$ cat config.mk
export PLATFORM = asap7
export DESIGN_NAME = nonce_hub_flat
export DESIGN_NICKNAME = d
export VERILOG_FILES = /design/src/rtl/nonce_hub_pkg.sv /design/src/rtl/nonce_hub_if.sv /design/src/rtl/nonce_fifo.sv /design/src/rtl/nonce_hub.sv /design/src/flat_wrapper.sv
export SDC_FILE = /design/constraint.sdc
export NUM_CORES = 1
export LEC_CHECK = 0
export ABC_CLOCK_PERIOD_IN_PS = 615
export BUFFER_PORTS_ARGS = -buffer_cell BUFx4_ASAP7_75t_R
export CAP_MARGIN = 25
export CORE_MARGIN = 1.5
export CORE_UTILIZATION = 39
export CORNER = BC
export CTS_CLUSTER_SIZE = 28
export DETAILED_ROUTE_END_ITERATION = 8
export PLACE_DENSITY_LB_ADDON = 0.3
export SLEW_MARGIN = 20
export SYNTH_ARGS = -nofsm -noshare
export SYNTH_HDL_FRONTEND = slang
export SYNTH_SLANG_ARGS = --single-unit
$ cat constraint.sdc
# times in ps, capacitances in fF
create_clock -name clk -period 615 [get_ports clk]
set_input_delay 123 -clock clk [delete_from_list [all_inputs] [get_ports clk]]
set_output_delay 123 -clock clk [all_outputs]
set_load 10 [all_outputs]
$ cat src/rtl/nonce_hub_pkg.sv
`default_nettype none
// ============================================================================
// Module      : nonce_hub_pkg
// Description : Shared types and helpers for the nonce hub: nonce word type,
//               transmit FSM state encoding and a constant-foldable clog2.
// Revision    : 1.0 - initial release
// ============================================================================
package nonce_hub_pkg;

  typedef logic [31:0] nonce_t;

  typedef enum logic [1:0] {
    IDLE      = 2'd0,
    LOAD      = 2'd1,
    WAIT_RISE = 2'd2,
    WAIT_FALL = 2'd3
  } tx_state_e;

  // Ceiling log2; clog2(1) is 0. Bounded loop so it folds at elaboration.
  function automatic int clog2(input int value);
    int r;
    r = 0;
    for (int i = 0; i < 31; i++) begin
      if ((1 << i) < value) r = i + 1;
    end
    return r;
  endfunction

endpackage
`default_nettype wire

$ cat src/rtl/nonce_hub_if.sv
`default_nettype none
// ============================================================================
// Module      : nonce_hub_if
// Description : Bundle of miner-side, transmitter-side and status signals of
//               the nonce hub. 'slave' is the hub's view, 'master' the
//               environment's view (miners plus serial transmitter).
// Revision    : 1.0 - initial release
// ============================================================================
interface nonce_hub_if #(
  parameter int SLAVES = 2,
  parameter int DEPTH  = 8,
  parameter int DROP_W = 16
) ();
  import nonce_hub_pkg::*;

  localparam int IDW   = (clog2(SLAVES) < 1) ? 1 : clog2(SLAVES);
  localparam int LVL_W = clog2(DEPTH) + 1;

  logic [SLAVES*32-1:0] slave_nonces;
  logic [SLAVES-1:0]    new_nonces;
  logic                 flush;
  logic                 serial_busy;
  logic                 serial_send;
  logic [31:0]          golden_nonce;
  logic [IDW-1:0]       golden_id;
  logic [LVL_W-1:0]     fifo_level;
  logic [DROP_W-1:0]    drop_count;
  logic                 hub_busy;

  modport master (
    output slave_nonces, new_nonces, flush, serial_busy,
    input  serial_send, golden_nonce, golden_id, fifo_level, drop_count, hub_busy
  );

  modport slave (
    input  slave_nonces, new_nonces, flush, serial_busy,
    output serial_send, golden_nonce, golden_id, fifo_level, drop_count, hub_busy
  );

endinterface
`default_nettype wire

$ cat src/rtl/nonce_fifo.sv
`default_nettype none
// ============================================================================
// Module      : nonce_fifo
// Description : Synchronous power-of-two FIFO with fall-through read data,
//               synchronous clear and an occupancy count.
// Revision    : 1.0 - initial release
// ============================================================================
module nonce_fifo
  import nonce_hub_pkg::*;
#(
  parameter int WIDTH = 33,
  parameter int DEPTH = 8
) (
  input  logic                    clk,
  input  logic                    reset_n,
  input  logic                    clear,
  input  logic                    wr_en,
  input  logic [WIDTH-1:0]        wr_data,
  input  logic                    rd_en,
  output logic [WIDTH-1:0]        rd_data,
  output logic                    full,
  output logic                    empty,
  output logic [clog2(DEPTH):0]   level
);

  localparam int AW = clog2(DEPTH);
  localparam int LW = AW + 1;

  logic [WIDTH-1:0] mem_q [DEPTH];
  logic [AW-1:0]    wr_ptr_q;
  logic [AW-1:0]    rd_ptr_q;
  logic [LW-1:0]    level_q;
  logic             w_wr;
  logic             w_rd;

  assign full    = (level_q == LW'(DEPTH));
  assign empty   = (level_q == '0);
  assign level   = level_q;
  assign rd_data = mem_q[rd_ptr_q];

  // Clear wins over any access in the same cycle.
  assign w_wr = wr_en & ~full & ~clear;
  assign w_rd = rd_en & ~empty & ~clear;

  // Storage array; contents are don't-care until written.
  always_ff @(posedge clk) begin
    if (w_wr) mem_q[wr_ptr_q] <= wr_data;
  end

  // Pointers wrap naturally since DEPTH is a power of two.
  always_ff @(posedge clk or negedge reset_n) begin
    if (!reset_n) begin
      wr_ptr_q <= '0;
      rd_ptr_q <= '0;
      level_q  <= '0;
    end else if (clear) begin
      wr_ptr_q <= '0;
      rd_ptr_q <= '0;
      level_q  <= '0;
    end else begin
      if (w_wr) wr_ptr_q <= wr_ptr_q + AW'(1);
      if (w_rd) rd_ptr_q <= rd_ptr_q + AW'(1);
      case ({w_wr, w_rd})
        2'b10:   level_q <= level_q + LW'(1);
        2'b01:   level_q <= level_q - LW'(1);
        default: level_q <= level_q;
      endcase
    end
  end

endmodule
`default_nettype wire

$ cat src/rtl/nonce_hub.sv
`default_nettype none
// ============================================================================
// Module      : nonce_hub
// Description : Collects golden nonces from SLAVES miners into per-slave
//               pending slots, arbitrates them round-robin into a FIFO and
//               drains the FIFO one word at a time to a serial transmitter.
//               Supports flush on new work and saturating drop accounting.
// Revision    : 1.0 - initial release
// ============================================================================
module nonce_hub
  import nonce_hub_pkg::*;
#(
  parameter int SLAVES       = 2,
  parameter int DEPTH        = 8,
  parameter int DROP_W       = 16,
  parameter int BUSY_TIMEOUT = 15
) (
  input  logic        clk,
  input  logic        reset_n,
  nonce_hub_if.slave  bus
);

  localparam int IDW   = (clog2(SLAVES) < 1) ? 1 : clog2(SLAVES);
  localparam int LVL_W = clog2(DEPTH) + 1;
  localparam int FW    = 32 + IDW;
  localparam int TW    = (clog2(BUSY_TIMEOUT + 1) < 1) ? 1 : clog2(BUSY_TIMEOUT + 1);

  // Capture / arbitration state
  logic [SLAVES-1:0] pending_q, pending_d;
  nonce_t            pend_val_q [SLAVES];
  nonce_t            pend_val_d [SLAVES];
  logic [IDW-1:0]    rr_ptr_q, rr_ptr_d;
  logic [DROP_W-1:0] drop_q, drop_d;

  // Transmit state
  tx_state_e         state_q, state_d;
  logic [TW-1:0]     tmo_q, tmo_d;
  nonce_t            gold_nonce_q, gold_nonce_d;
  logic [IDW-1:0]    gold_id_q, gold_id_d;

  // Combinational wires
  logic              w_grant_vld;
  logic [IDW-1:0]    w_grant_idx;
  logic              w_push;
  logic [SLAVES-1:0] w_grant_vec;
  logic [FW-1:0]     w_push_data;
  logic [FW-1:0]     w_rd_data;
  logic              w_pop;
  logic              w_send;
  logic              w_full;
  logic              w_empty;
  logic [LVL_W-1:0]  w_level;

  // Round-robin search: lowest pending index at or after rr_ptr, wrapping.
  always_comb begin
    int             scan;
    logic [IDW-1:0] sidx;
    w_grant_vld = 1'b0;
    w_grant_idx = '0;
    for (int k = 0; k < SLAVES; k++) begin
      scan = int'(rr_ptr_q) + k;
      if (scan >= SLAVES) scan = scan - SLAVES;
      sidx = IDW'(scan);
      if (!w_grant_vld && pending_q[sidx]) begin
        w_grant_vld = 1'b1;
        w_grant_idx = sidx;
      end
    end
  end

  // A flush cycle never pushes; the FIFO being cleared must stay empty.
  assign w_push      = w_grant_vld & ~w_full & ~bus.flush;
  assign w_grant_vec = w_push ? (SLAVES'(1) << w_grant_idx) : '0;
  assign w_push_data = {w_grant_idx, pend_val_q[w_grant_idx]};

  // Next round-robin pointer: one past the slave just served.
  always_comb begin
    rr_ptr_d = rr_ptr_q;
    if (w_push) begin
      if (int'(w_grant_idx) == SLAVES - 1) rr_ptr_d = '0;
      else                                 rr_ptr_d = w_grant_idx + IDW'(1);
    end
  end

  // Capture strobes into pending slots; count overwrites of unserved values.
  always_comb begin
    pending_d  = pending_q;
    pend_val_d = pend_val_q;
    drop_d     = drop_q;
    for (int i = 0; i < SLAVES; i++) begin
      if (bus.new_nonces[i]) begin
        pend_val_d[i] = bus.slave_nonces[i*32 +: 32];
        pending_d[i]  = 1'b1;
        // Overwriting a value that was neither pushed nor flushed loses it.
        if (pending_q[i] && !w_grant_vec[i] && !bus.flush && (drop_d != '1))
          drop_d = drop_d + DROP_W'(1);
      end else if (bus.flush || w_grant_vec[i]) begin
        pending_d[i] = 1'b0;
      end
    end
  end

  // Capture and arbitration registers.
  always_ff @(posedge clk or negedge reset_n) begin
    if (!reset_n) begin
      pending_q <= '0;
      rr_ptr_q  <= '0;
      drop_q    <= '0;
      for (int i = 0; i < SLAVES; i++) pend_val_q[i] <= '0;
    end else begin
      pending_q  <= pending_d;
      rr_ptr_q   <= rr_ptr_d;
      drop_q     <= drop_d;
      pend_val_q <= pend_val_d;
    end
  end

  nonce_fifo #(
    .WIDTH (FW),
    .DEPTH (DEPTH)
  ) u_fifo (
    .clk     (clk),
    .reset_n (reset_n),
    .clear   (bus.flush),
    .wr_en   (w_push),
    .wr_data (w_push_data),
    .rd_en   (w_pop),
    .rd_data (w_rd_data),
    .full    (w_full),
    .empty   (w_empty),
    .level   (w_level)
  );

  // Transmit FSM next-state: pop, pulse send, then track one busy episode.
  always_comb begin
    state_d      = state_q;
    tmo_d        = tmo_q;
    gold_nonce_d = gold_nonce_q;
    gold_id_d    = gold_id_q;
    w_pop        = 1'b0;
    w_send       = 1'b0;
    case (state_q)
      IDLE: begin
        // Popping during a flush would transmit stale work.
        if (!w_empty && !bus.serial_busy && !bus.flush) begin
          w_pop        = 1'b1;
          gold_nonce_d = w_rd_data[31:0];
          gold_id_d    = w_rd_data[FW-1:32];
          state_d      = LOAD;
        end
      end
      LOAD: begin
        w_send  = 1'b1;
        tmo_d   = '0;
        state_d = WAIT_RISE;
      end
      WAIT_RISE: begin
        if (bus.serial_busy) begin
          state_d = WAIT_FALL;
        end else if (tmo_q == TW'(BUSY_TIMEOUT - 1)) begin
          // Transmitter never acknowledged; the word is considered sent.
          state_d = IDLE;
        end else begin
          tmo_d = tmo_q + TW'(1);
        end
      end
      WAIT_FALL: begin
        if (!bus.serial_busy) state_d = IDLE;
      end
      default: state_d = IDLE;
    endcase
  end

  // Transmit FSM registers and the word presented to the transmitter.
  always_ff @(posedge clk or negedge reset_n) begin
    if (!reset_n) begin
      state_q      <= IDLE;
      tmo_q        <= '0;
      gold_nonce_q <= '0;
      gold_id_q    <= '0;
    end else begin
      state_q      <= state_d;
      tmo_q        <= tmo_d;
      gold_nonce_q <= gold_nonce_d;
      gold_id_q    <= gold_id_d;
    end
  end

  assign bus.serial_send  = w_send;
  assign bus.golden_nonce = gold_nonce_q;
  assign bus.golden_id    = gold_id_q;
  assign bus.fifo_level   = w_level;
  assign bus.drop_count   = drop_q;
  assign bus.hub_busy     = (|pending_q) | ~w_empty | (state_q != IDLE);

endmodule
`default_nettype wire
$ cat src/flat_wrapper.sv
// flat-port wrapper written by rule: the top's interface ports become plain ports
module nonce_hub_flat import nonce_hub_pkg::*;
#(
  parameter int SLAVES       = 2,
  parameter int DEPTH        = 8,
  parameter int DROP_W       = 16,
  parameter int BUSY_TIMEOUT = 15
)
  (clk, reset_n, bus_slave_nonces, bus_new_nonces, bus_flush, bus_serial_busy, bus_serial_send, bus_golden_nonce, bus_golden_id, bus_fifo_level, bus_drop_count, bus_hub_busy);
  nonce_hub_if #(.SLAVES(SLAVES), .DEPTH(DEPTH), .DROP_W(DROP_W)) bus_i ();
  input  logic clk;
  input  logic reset_n;
  input wire logic [$bits(bus_i.slave_nonces)-1:0] bus_slave_nonces;
  input wire logic [$bits(bus_i.new_nonces)-1:0] bus_new_nonces;
  input wire logic [$bits(bus_i.flush)-1:0] bus_flush;
  input wire logic [$bits(bus_i.serial_busy)-1:0] bus_serial_busy;
  output wire logic [$bits(bus_i.serial_send)-1:0] bus_serial_send;
  output wire logic [$bits(bus_i.golden_nonce)-1:0] bus_golden_nonce;
  output wire logic [$bits(bus_i.golden_id)-1:0] bus_golden_id;
  output wire logic [$bits(bus_i.fifo_level)-1:0] bus_fifo_level;
  output wire logic [$bits(bus_i.drop_count)-1:0] bus_drop_count;
  output wire logic [$bits(bus_i.hub_busy)-1:0] bus_hub_busy;
  assign bus_i.slave_nonces = bus_slave_nonces;
  assign bus_i.new_nonces = bus_new_nonces;
  assign bus_i.flush = bus_flush;
  assign bus_i.serial_busy = bus_serial_busy;
  assign bus_serial_send = bus_i.serial_send;
  assign bus_golden_nonce = bus_i.golden_nonce;
  assign bus_golden_id = bus_i.golden_id;
  assign bus_fifo_level = bus_i.fifo_level;
  assign bus_drop_count = bus_i.drop_count;
  assign bus_hub_busy = bus_i.hub_busy;
  nonce_hub #(.SLAVES(SLAVES), .DEPTH(DEPTH), .DROP_W(DROP_W), .BUSY_TIMEOUT(BUSY_TIMEOUT)) u_core (.clk(clk), .reset_n(reset_n), .bus(bus_i));
endmodule
## Word-level counts from Yosys, hierarchy flattened

Memories as Yosys holds them, arrays and structs flattened. A register that Yosys moved wholly into a read port is not among the register bits.
Cells that the tools add are included.

- ROM bits: 0
- Output and inout bits: 55
- Latch bits: 0
- RAM bits: 264
- Memories kept: 1
- Register bits after elaboration: 99
- Bits of input ports: 70
- Logic and storage cells: 128

- Add/sub/neg operators: 11
- Equality and inequality tests: 14
- Div/mod/pow operators: 0
- Magnitude comparators: 5
- Shift operators: 1
- Mux-type cells: 42
- Reductions and logical operators: 31
- Multiply operators: 0
- Bitwise logic cells: 12

Memories:

| name | depth | width | read ports | clocked after memory_dff | wr ports | line | text |
|---|---|---|---|---|---|---|---|
| u_core.u_fifo.mem_q | 8 | 33 | 1 | 1 | 1 | nonce_fifo.sv:29 | `logic [WIDTH-1:0] mem_q [DEPTH];` |

Operators by type and width:

| cell | count |
|---|---|
| 32-bit two-way mux | 3 |
| 16-bit two-way mux | 4 |
| 16-bit by 1-bit adder with 16-bit output (second input constant) | 2 |
| 16-bit inequality test (second input constant) | 2 |
| 1-bit two-way mux | 20 |
| 4-bit one-hot mux with 2 select lines | 2 |
| 3-bit two-way mux | 4 |
| 4-bit two-way mux | 3 |
| 2-bit nonzero test | 6 |
| 2-bit two-way mux | 5 |
| 1-bit logical AND | 9 |
| 4-bit by 1-bit adder with 4-bit output (second input constant) | 2 |
| 4-bit == test (second input constant) | 2 |
| 2-bit one-hot mux with 4 select lines | 1 |
| 1-bit zero test | 7 |
| 3-bit by 1-bit adder with 3-bit output (second input constant) | 2 |
| 1-bit bitwise AND | 6 |
| 2-bit == test (second input constant) | 3 |
| 2-bit inequality test (second input constant) | 3 |
| 3-bit AND reduction | 2 |
| 2-bit by 1-bit == test with 1-bit output (second input constant) | 2 |
| 2-bit greater-or-equal comparator (second input constant) | 2 |
| 4-bit zero test | 1 |
| 1-bit by 2-bit less-than comparator with 1-bit output (second input constant) | 2 |
| 16 further kinds | 21 |

## Longest topological paths before layout

Gate-level depths: netlist of the first run.

- Word-level depth: 21
- Gate-level depth with buffers: 11
- Mapped depth without buffers: 10

## Hierarchy

Synthesis of the first run repeated with hierarchy kept, for this count alone.

- Cells, all modules: 2279
- Area, all modules: 291.717 um2

Modules (own cells, without submodules):

| module | cells each | times used | sequential area each (um2) | area an instance (um2) |
|---|---|---|---|---|
| nonce_fifo | 1672 | 1 | 80.773 | 201.904 |
| nonce_hub | 607 | 1 | 46.248 | 89.813 |

## Least setup slack after synthesis of the first run

OpenSTA, ideal clock, no wires.

- Path type: input to register
- From: in bus_new_nonces[0]
- To: reg u_core.drop_q[1] (netlist: u_core.bus.drop_count[1])
- Slack: 239.8 ps
- Path buffers: 1
- Library setup time: 16.1 ps
- Required time: 598.9 ps
- Data arrival time: 359.1 ps
- Stages: 9
- Cell sequence: AND5x1 -> AND4x2 -> XNOR2x2 -> OR4x2 -> OR3x2 -> OAI21x1 -> BUFx6f -> MAJx2 -> XNOR2x1

- Cells in the longest elaborated chain, start to end: 5
- Elaborated cells on any way between the ends: 6
- Classes of those cells: 1 x add/sub; 1 x eq/ne; 3 x mux; 1 x reduce/logical

Ends and longest elaborated chain:

| item | line | text |
|---|---|---|
| from (decl) | flat_wrapper.sv:14 | `input wire logic [$bits(bus_i.new_nonces)-1:0] bus_new_nonces;` |
| 16-bit two-way mux (*) | nonce_hub.sv:91 | `if (bus.new_nonces[i]) begin` |
| parallel branches: the longest is 3 deep, another holds 16-bit by 1-bit adder with 16-bit output | - |  |
| 16-bit two-way mux (*) | nonce_hub.sv:91 |  |
| via u_core.drop_d[1] | nonce_hub.sv:33 | `logic [DROP_W-1:0] drop_q, drop_d;` |
| to (signal assigned) | nonce_hub.sv:113 | `drop_q <= drop_d;` |
| to (decl) | nonce_hub.sv:33 |  |

Mark *: on every way through the listed nets, which the timed path passes.
A chain may end at the register's enable or synchronous reset.

## Worst setup path after layout of the first run

- From: reg u_core.drop_q[5] (netlist: u_core.bus.drop_count[5])
- To: reg u_core.drop_q[4] (netlist: u_core.bus.drop_count[4])

- Cells in the longest elaborated chain, start to end: 8
- Elaborated cells on any way between the ends: 10
- Classes of those cells: 2 x add/sub; 2 x eq/ne; 4 x mux; 2 x reduce/logical

Ends and longest elaborated chain:

| item | line | text |
|---|---|---|
| 16-bit inequality test | nonce_hub.sv:95 | `if (pending_q[i] && !w_grant_vec[i] && !bus.flush && (drop_d != '1))` |
| 1-bit logical AND | nonce_hub.sv:95 |  |
| 16-bit two-way mux | nonce_hub.sv:95 |  |
| 16-bit two-way mux (*) | nonce_hub.sv:91 |  |
| parallel branches: the longest is 3 deep, another holds 16-bit by 1-bit adder with 16-bit output | - |  |
| 16-bit two-way mux (*) | nonce_hub.sv:91 |  |
| via u_core.drop_d[4] | nonce_hub.sv:33 |  |

Marks and branches as above.

==> flow_summary.json, run 1 <==
{
  "final_cell_count_no_fill": 2453,
  "io_buffers": 124,
  "coreArea_um2": 680.2,
  "setup_viol": 0,
  "path_clk_slew_ps": 17,
  "crit_fanout": 12,
  "max_slew_margin": 0.2798,
  "r2r_slack_ps": 238,
  "layout-drive-gt1-share": 0.2030,
  "top_layer": "M5",
  "grt_first_pass_wirelength_um": 8437,
  "critPathRequiredTime_ps": 673,
  "grt_pass1_vias": 15730,
  "cts_buffer_depth": 3,
  "rsz0062_at_grt": "false",
  "ant_nets": 0,
  "crit_type": "flip-flop to flip-flop",
  "start_util": 0.3966,
  "worst_pin_slew_ps": 230.5,
  "critPathLaunchType": "flip-flop",
  "max_cap_viol_count": 0,
  "hp-class": "flip-flop to flip-flop",
  "synth_area_per_cell_um2": 0.1326,
  "final_common_cell": "AO21x1",
  "place_area_um2": 287.9,
  "synth.distinct_cells": 35,
  "fin_worst_skew_ps": 10.02,
  "hold_end": "u_core.tmo_q[0]$_DFFE_PN0P_",
  "synth_area_um2": 269.8,
  "hold_violations": 0,
  "final_cell_area_um2": 297.9,
  "hp-start": "u_core.tmo_q[0]$_DFFE_PN0P_",
  "routed-wl-m3_um": 2575,
  "root_buffer": "BUFx8",
  "die_area_um2": 858.5,
  "hold-path-cell-count": 1,
  "track_usage": 0.07389,
  "power_mw": 3.928,
  "grt.overflow.total": 0,
  "drt-initial-drc-count": 449,
  "reg2regPathDepth": 9,
  "cts_tree": "built",
  "finalWirelength_um": 5440,
  "cts.htree.levels": 1,
  "worstReg2RegEnd": "u_core.bus.drop_count[4]$_DFF_PN0_",
  "routed-wl-m4_um": 393,
  "final-max-slew-violation-count": 0,
  "yosysWarnings": 1,
  "die_x_um": 29.30,
  "crit_chain": "OR5x1, OR4x1, OA211x2, XNOR2x1, OR4x2, OR3x2, OAI21x1, OR3x1, XOR2x2",
  "vias": 17540,
  "dp_hpwl_um": 3437,
  "dp_cells": 2412,
  "fin_crit_sh": 0.6125,
  "wl_per_cell_um": 2.218,
  "grt_max_degree": 122,
  "critical-path-max-stage-delay_ps": 54,
  "gp_congestion": 0.5306,
  "arrival_ps": 434,
  "ir_drop_v": 0.003809,
  "timing.rr.start": "u_core.bus.drop_count[5]$_DFF_PN0_",
  "cellLeakagePower_nw": 168.6,
  "period_needed_ps": 376.7,
  "die_h_um": 29.30,
  "nets": 2268,
  "ioPinCount": 125,
  "synth_cells": 2035,
  "wl_m2_um": 2347,
  "rows": 96,
  "insertedDiodeCount": 0,
  "cts_setup_buffers": 0,
  "area_growth_pct": 10.45,
  "ys_seq_elements": 396,
  "cts_resized": 0,
  "most-common-layout-cells": "407 x AO21x1, 375 x NOR2x1, 264 x DFFHQNx1",
  "drcViolationCount": 0,
  "numClockSinks": 396,
  "cts_buffers": 22,
  "clock_latency_ps": 75,
  "fmaxAchievable_mhz": 2655,
  "final_core_util": 0.4380,
  "outcome": "complete, no violations",
  "power.density_mw_per_mm2": 13180,
  "setup-tns-final_ps": 0,
  "hold_buffers": 0,
  "crit_path_end_kind": "flip-flop",
  "drt_first_pass_iters": 4,
  "ys_seq_area_frac": 0.4709,
  "slowest_stage": "DFFASRHQNx1",
  "vias_per_cell": 7.150
}
## routing by layer
metal	track usage	up-vias
M1	-	6841
M2	0.1860	9755
M3	0.1483	828
M4	0.01259	115
M5	0.01302	0
M6	0	0
M7	0	-
## synthesized netlist by cell type
| master | instances | area [um^2] |
|---|---|---|
| AND2x2 | 43 | 3.762 |
| INVx1 | 173 | 7.567 |
| TIEHIx1 | 1 | 0.04374 |
| DFFHQNx1 | 264 | 76.98 |
| NOR2x1 | 375 | 32.81 |
| OR5x1 | 2 | 0.2333 |
| OA21x2 | 38 | 3.878 |
| BUFx6f | 1 | 0.1458 |
| FAx1 | 2 | 0.4082 |
| OAI22x1 | 2 | 0.2916 |
| OA22x2 | 1 | 0.1458 |
| AND4x2 | 1 | 0.1166 |
| AND3x1 | 19 | 1.662 |
| AND4x1 | 3 | 0.3062 |
| XNOR2x1 | 6 | 1.050 |
| OR4x1 | 10 | 1.021 |
| NAND3x1 | 1 | 0.1604 |
| DFFASRHQNx1 | 132 | 50.04 |
| OR3x2 | 1 | 0.1021 |
| OR4x2 | 2 | 0.2333 |
| AO22x1 | 1 | 0.1312 |
| BUFx2 | 140 | 10.21 |
| OR2x2 | 42 | 3.674 |
| AO221x1 | 2 | 0.2916 |
| AOI21x1 | 38 | 4.432 |
| OR3x1 | 47 | 4.112 |
| XNOR2x2 | 17 | 2.726 |
| OAI21x1 | 37 | 4.316 |
| MAJx2 | 1 | 0.1312 |
| XOR2x2 | 4 | 0.6415 |
| AO21x1 | 407 | 35.60 |
| NAND2x1 | 113 | 9.885 |
| AND5x1 | 6 | 0.6998 |
| INVx2 | 1 | 0.05832 |
| OA211x2 | 102 | 11.90 |
## layout make-up
cell class	count	area [um^2]
repair buffers	147	15.78
flip-flops and latches	396	127.0
multi-input cells	1323	125.0
clock buffers	30	8.486
inverters	174	7.640
tie cells	132	5.774
clock inverters	10	1.210
well taps	241	7.028
fillers	3361	382.3
## worst max-delay path: cells and delay by family, from the launching register on
kind | cells | cell delay [ps]
xor+xnor | 2 | 46
simple gates | 5 | 187
compound gates | 2 | 71
flops | 1 | 54
## per-stage QoR
step / hold WS [ps] / setup slack (ps)
after floorplan: 40.12 / 239.8
after global placement: 42.24 / 192.4
after detailed placement: 42.95 / 191.5
after CTS: 43.00 / 242.2
after global routing: 43.64 / 230.6
final: 42.30 / 238.3
## registers in the layout, indices dropped and copies added (netlist names)
name	cells
u_core.u_fifo.rd_ptr_q	3
u_core.state_q	2
u_core.rr_ptr_q	1
u_core.pending_q	2
u_core.u_fifo.mem_q	264
u_core.bus.golden_nonce	32
u_core.tmo_q	4
u_core.pend_val_q	64
u_core.u_fifo.level	4
u_core.u_fifo.wr_ptr_q	3
u_core.bus.golden_id	1
u_core.bus.drop_count	16
## worst max-delay path by stage
stage                                             startpoint  cells after the start                                  end
after floorplan                            bus_new_nonces[0]                      9   u_core.bus.drop_count[1]$_DFF_PN0_
after global placement                     bus_new_nonces[0]                      9   u_core.bus.drop_count[4]$_DFF_PN0_
after detailed placement                   bus_new_nonces[0]                      9  u_core.bus.drop_count[10]$_DFF_PN0_
after CTS                 u_core.bus.drop_count[5]$_DFF_PN0_                      9  u_core.bus.drop_count[10]$_DFF_PN0_
after global routing      u_core.bus.drop_count[6]$_DFF_PN0_                      9   u_core.bus.drop_count[4]$_DFF_PN0_
final                     u_core.bus.drop_count[5]$_DFF_PN0_                      9   u_core.bus.drop_count[4]$_DFF_PN0_
## power breakdown
group	switching [mW]	internal [mW]	total (mW)
sequential	0.276	1.50	1.77
combinational	0.673	0.722	1.40
clock	0.356	0.402	0.758
## kinds of logic (layout without fill, tap and decap cells)
logic type	after synthesis	after routing	share of synthesized area
AO/OA/AOI/OAI	628	628	0.2261
XOR/XNOR	27	27	0.01638
adder cells (fa/ha/maj)	3	3	0.002000
buffers and inverters	315	361	0.06664
flip-flops	396	396	0.4709
other	1	132	0.0001621
AND/OR/NAND/NOR	665	665	0.2179
(Power assumes the default switching activity.)
==> run 2: changes to the inputs <==
--- a/config.mk
+++ b/config.mk
@@ -5,7 +5,7 @@
 export SDC_FILE = /design/constraint.sdc
 export NUM_CORES = 1
 export LEC_CHECK = 0
-export ABC_CLOCK_PERIOD_IN_PS = 615
+export ABC_CLOCK_PERIOD_IN_PS = 350
 export BUFFER_PORTS_ARGS = -buffer_cell BUFx4_ASAP7_75t_R
 export CAP_MARGIN = 25
 export CORE_MARGIN = 1.5
==> constraint.sdc (replaced) <==
# times in ps, capacitances in fF
create_clock -name clk -period 350 [get_ports clk]
set_input_delay 70 -clock clk [delete_from_list [all_inputs] [get_ports clk]]
set_output_delay 70 -clock clk [all_outputs]
set_load 10 [all_outputs]
==> run 2 against run 1 <==
Via count down 0.54%. Final area increased by 0.62%. Sequential share of layout area is 0.26 points lower. Highest routed layer unchanged. Worst setup slack lost 230 ps. Count of clock-buffer cells in the layout fell by 4. First-iteration DRC count up 0.89%. Critical endpoint is now u_core.bus.drop_count[11]$_DFF_PN0_. Largest cell class unchanged. Worst hold slack worse by 30 ps.
==> flow_summary.json, run 2 (same netlist as run 1, synthesis figures left out) <==
{
  "cts.htree.levels": 1,
  "grt.busiest_layer": "M2",
  "die_area_um2": 858.5,
  "largest_register_ff_count": 264,
  "max_cap_viol_count": 0,
  "layout-drive-gt1-share": 0.2127,
  "finalWirelength_um": 5484,
  "hold_end": "u_core.pend_val_q[16]$_DFFE_PN0P_",
  "critPathRequiredTime_ps": 407,
  "grt_use_m3": 0.1543,
  "die_h_um": 29.30,
  "path_clk_slew_ps": 14,
  "insertedDiodeCount": 0,
  "vias": 17450,
  "nFillCells": 3363,
  "critPathLaunchType": "flip-flop",
  "wl_per_cell_um": 2.212,
  "cellLeakagePower_nw": 171.5,
  "most-common-layout-cells": "407 x AO21x1, 375 x NOR2x1, 264 x DFFHQNx1",
  "die_x_um": 29.30,
  "timing.rr.start": "u_core.bus.drop_count[7]$_DFF_PN0_",
  "final-max-slew-violation-count": 0,
  "rows": 96,
  "dp_hpwl_um": 3555,
  "root_buffer": "BUFx8",
  "fin_crit_sh": 0.9872,
  "drt-initial-drc-count": 453,
  "ioPinCount": 125,
  "hold-path-cell-count": 2,
  "setup_viol": 0,
  "final_cell_count_no_fill": 2479,
  "max_slew_margin": 0.3096,
  "fin_worst_skew_ps": 7.918,
  "wl_m2_um": 2322,
  "layout_setup_ws_ps": 4.465,
  "crit_fanout": 12,
  "hold_violations": 0,
  "outcome": "complete, no violations",
  "hp-class": "input port to flip-flop",
  "fmaxAchievable_mhz": 2894,
  "gp_congestion": 0.5561,
  "arrival_ps": 402,
  "grt_util_m2": 0.1849,
  "regMostFlops": "u_core.u_fifo.mem_q",
  "crit_path_end_kind": "flip-flop",
  "hold_buffers": 0,
  "rsz0062_at_grt": "false",
  "worst_pin_slew_ps": 220.9,
  "cts_buffers": 22,
  "ant_nets": 0,
  "ir_drop_v": 0.006198,
  "track_usage": 0.07514,
  "crit_type": "flip-flop to flip-flop",
  "cts_tree": "built",
  "worstReg2RegEnd": "u_core.bus.drop_count[11]$_DFF_PN0_",
  "grt.overflow.total": 0,
  "power.density_mw_per_mm2": 22740,
  "dp_cells": 2437,
  "drcViolationCount": 0,
  "reg2regPathDepth": 10,
  "period_needed_ps": 345.5,
  "numClockSinks": 396,
  "drt_first_pass_iters": 4,
  "routed-wl-m4_um": 399,
  "cts_buffer_depth": 3,
  "final_cell_area_um2": 299.8,
  "start_util": 0.3966,
  "nets": 2294,
  "global_route.usage.m4": 0.01357,
  "coreArea_um2": 680.2,
  "r2r_slack_ps": 4,
  "final_core_util": 0.4407,
  "vias_per_cell": 7.037,
  "area_growth_pct": 11.13,
  "routed-wl-m3_um": 2658,
  "final_common_cell": "AO21x1",
  "io_buffers": 124,
  "hp-start": "bus_slave_nonces[48]",
  "grt_max_degree": 134,
  "grt_first_pass_wirelength_um": 8540,
  "detailedPlace.worstSlack_ps": -0.4544,
  "grt_pass1_vias": 16020,
  "place_area_um2": 290.8,
  "clock_latency_ps": 73
}
## run 2: cell count changes in the layout (fill, tap and decap cells not counted), moves of 2 or more
cell / change
BUFx6f: +24
BUFx3: +7
BUFx16f: -4
INVx3: +4
CKINVDCx8: -2
BUFx12: -3
BUFx10: -2
INVx4: -2
INVx2: +2
## run 2: worst max-delay path, cell delays in order (launching register included)
cell and delay [ps]:
DFFASRHQNx1 44, OR5x1 44, OR4x1 37, OA211x2 32, AND5x1 29, OR5x1 37
OR3x2 32, OAI21x1 13, BUFx6f 18, OR3x1 15, XOR2x2 24
## run 2: power breakdown
group	leakage (nW)	total [mW]	internal, mW	switching (mW)
registers	53.2	3.11	2.64	0.478
logic	110	2.46	1.27	1.19
clock network	8.10	1.24	0.608	0.631
total	171	6.82	4.52	2.30
## run 2: worst max path at each step
stage,cells after the start,to,startpoint
after global placement,11,u_core.bus.drop_count[4]$_DFF_PN0_,bus_flush
after detailed placement,11,u_core.bus.drop_count[4]$_DFF_PN0_,bus_flush
after global routing,10,u_core.bus.drop_count[11]$_DFF_PN0_,u_core.bus.drop_count[7]$_DFF_PN0_
after floorplan,10,u_core.bus.drop_count[1]$_DFF_PN0_,u_core.bus.drop_count[1]$_DFF_PN0_
final,10,u_core.bus.drop_count[11]$_DFF_PN0_,u_core.bus.drop_count[7]$_DFF_PN0_
after CTS,10,u_core.bus.drop_count[4]$_DFF_PN0_,u_core.bus.drop_count[8]$_DFF_PN0_
## run 2: per-stage QoR
| step | hold slack [ps] | TNS [ps] | power, mW |
|---|---|---|---|
| 2_1_floorplan | 40.12 | 0 | 5.230 |
| 3_3_place_gp | 42.05 | 0 | 5.608 |
| 6_report | 12.27 | 0 | 6.818 |
| 5_1_grt | 6.199 | 0 | 7.033 |
| 3_5_place_dp | 42.62 | -0.5686 | 5.633 |
| 4_1_cts | 6.478 | 0 | 6.848 |
## run 2: timing repair
item                                    CTS  global route
gates resized for setup                   0             0
setup buffers                             0             2
endpoints found under the setup margin    0             3
## run 2: layer usage
metal,up-vias,part of all wire
M2,9648,0.42
M3,801,0.48
M4,101,0.073
M5,0,0.019
M7,-,0
M1,6895,-
M6,0,0
## run 2: final cells by class
class | count | area (um^2) | share of cell area
clock inverter | 14 | 1.575 | 0.005252
sequential | 396 | 127.0 | 0.4237
tap | 241 | 7.028 | 0.02344
multi-input combinational | 1323 | 125.0 | 0.4170
clock buffer | 26 | 7.217 | 0.02407
timing repair buffer | 173 | 18.52 | 0.06176
tie | 132 | 5.774 | 0.01926
inverter | 174 | 7.655 | 0.02553
==> run 3: changes to the inputs <==
--- a/config.mk
+++ b/config.mk
@@ -13,6 +13,7 @@
 export CORNER = BC
 export CTS_CLUSTER_SIZE = 28
 export DETAILED_ROUTE_END_ITERATION = 8
+export MAX_ROUTING_LAYER = M5
 export PLACE_DENSITY_LB_ADDON = 0.3
 export SLEW_MARGIN = 20
 export SYNTH_ARGS = -nofsm -noshare
==> run 3 against run 2 <==
Clock skew shrank 0.17 ps. Largest power group unchanged. Non-clock buffer count grew 1. Register-to-register slack better by 5 ps. First-iteration DRC count shrank 25%. Highest routed layer unchanged. Utilization is essentially flat. Critical path type unchanged. Cell count about the same. Fmax up 1.5%. Sequential cell count unchanged. Critical path depth unchanged. Wire length is essentially flat. Largest cell class unchanged.
==> flow_summary.json, run 3 (same netlist as run 1, synthesis figures left out) <==
{
  "grt_first_pass_wirelength_um": 8605,
  "outcome": "complete, no violations",
  "grt_max_degree": 134,
  "vias_per_cell": 6.972,
  "layout_setup_ws_ps": 9.428,
  "layout-drive-gt1-share": 0.2123,
  "ir_drop_v": 0.006557,
  "power.density_mw_per_mm2": 22820,
  "die_h_um": 29.30,
  "area_growth_pct": 11.11,
  "period_needed_ps": 340.6,
  "cts.htree.levels": 1,
  "coreArea_um2": 680.2,
  "final_cell_count_no_fill": 2478,
  "fin_worst_skew_ps": 7.748,
  "final_common_cell": "AO21x1",
  "crit_type": "flip-flop to flip-flop",
  "worst_pin_slew_ps": 188.2,
  "insertedDiodeCount": 0,
  "most-common-layout-cells": "407 x AO21x1, 375 x NOR2x1, 264 x DFFHQNx1",
  "gp_congestion": 0.6109,
  "drt_first_pass_iters": 4,
  "final_core_util": 0.4406,
  "die_x_um": 29.30,
  "setup-tns-final_ps": 0,
  "crit_path_end_kind": "flip-flop",
  "max_slew_margin": 0.4119,
  "hold_violations": 0,
  "largest_register_ff_count": 264,
  "hp-class": "input port to flip-flop",
  "cts_buffers": 21,
  "ant_nets": 0,
  "critPathRequiredTime_ps": 406,
  "io_buffers": 124,
  "crit_fanout": 12,
  "hold-path-cell-count": 2,
  "grt.overflow.total": 0,
  "finalWirelength_um": 5489,
  "cellLeakagePower_nw": 171.8,
  "clock_latency_ps": 72,
  "wl_per_cell_um": 2.215,
  "cts_resized": 0,
  "drt-initial-drc-count": 340,
  "routed-wl-m4_um": 359,
  "dp_cells": 2437,
  "cts_buffer_depth": 3,
  "numClockSinks": 396,
  "reg2regPathDepth": 10,
  "start_util": 0.3966,
  "critPathLaunchType": "flip-flop",
  "path_clk_slew_ps": 17,
  "rows": 96,
  "track_usage": 0.09846,
  "root_buffer": "BUFx8",
  "rsz0062_at_grt": "false",
  "die_area_um2": 858.5,
  "routed-wl-m3_um": 2642,
  "cts_tree": "built",
  "grt_pass1_vias": 16260,
  "drcViolationCount": 0,
  "dp_hpwl_um": 3583,
  "fmaxAchievable_mhz": 2936,
  "vias": 17280,
  "setup_viol": 0,
  "arrival_ps": 396,
  "max_cap_viol_count": 0,
  "wl_m2_um": 2361,
  "ioPinCount": 125,
  "fin_crit_sh": 0.9731,
  "final-max-slew-violation-count": 0,
  "nets": 2294,
  "regMostFlops": "u_core.u_fifo.mem_q",
  "detailedPlace.worstSlack_ps": 1.410,
  "power_mw": 6.841
}
-- run 3: changes by cell type in the layout (fill, tap and decap cells not counted), sizes merged --
cell / change
BUF: +5
INV: -4
CKINVDC: -2
-- run 3: critical path, cell delays in order, from the launching register on --
cell,delay (ps)
DFFASRHQNx1,53
INVx1,20
AND5x1,36
AND5x1,38
XNOR2x2,32
OR4x1,37
OR3x2,35
OAI21x1,13
BUFx6f,19
OR3x1,15
XOR2x2,24
-- run 3: what timing repair did --
action,in CTS,in global routing
hold buffers,0,0
setup buffers,0,3
endpoints found under the setup margin,0,3
-- run 3: report_power, final --
group | total (mW) | switching [mW] | internal, mW
Clock | 1.26 | 0.604 | 0.660
Combinational | 2.46 | 1.19 | 1.27
Sequential | 3.11 | 0.479 | 2.64
Total | 6.84 | 2.27 | 4.57
-- run 3: worst paths after layout --
path | startpoint | end | slack [ps]
min | bus_slave_nonces[27] | u_core.pend_val_q[59]$_DFFE_PN0P_ | 13
min in group asynchronous | reset_n | u_core.bus.drop_count[12]$_DFF_PN0_ | 16
max in group asynchronous | reset_n | u_core.bus.golden_nonce[17]$_DFFE_PN0P_ | 247
max reg2reg | u_core.bus.drop_count[1]$_DFF_PN0_ | u_core.bus.drop_count[11]$_DFF_PN0_ | 9
min reg2reg | u_core.tmo_q[0]$_DFFE_PN0P_ | u_core.tmo_q[0]$_DFFE_PN0P_ | 43
max | u_core.bus.drop_count[1]$_DFF_PN0_ | u_core.bus.drop_count[11]$_DFF_PN0_ | 9
-- run 3: cell type report --
cell class                      count  area, um^2
Fill cell                        3331       380.5
Sequential cell                   396       127.0
Multi-Input combinational cell   1323       125.0
Timing Repair Buffer              174       18.55
Clock buffer                       30       8.048
Inverter                          174       7.655
Tap cell                          241       7.028
Tie cell                          132       5.774
Clock inverter                      8      0.6561
-- run 3: metal layers --
layer  GRT usage  up-vias  share of wire
M7             -        -              0
M2        0.1894     9532           0.43
M5       0.01321        0          0.023
M1             -     6893              -
M4       0.01121      115          0.065
M3        0.1537      736           0.48
M6             -        0              0
-- run 3: per-stage QoR --
step / instance area, um^2 / hold WS (ps)
finish: 299.7 / 12.90
global route: 299.7 / 8.237
CTS: 299.5 / 9.615
detailed placement: 290.8 / 42.80
global placement: 290.8 / 42.08
floorplan: 275.5 / 40.12
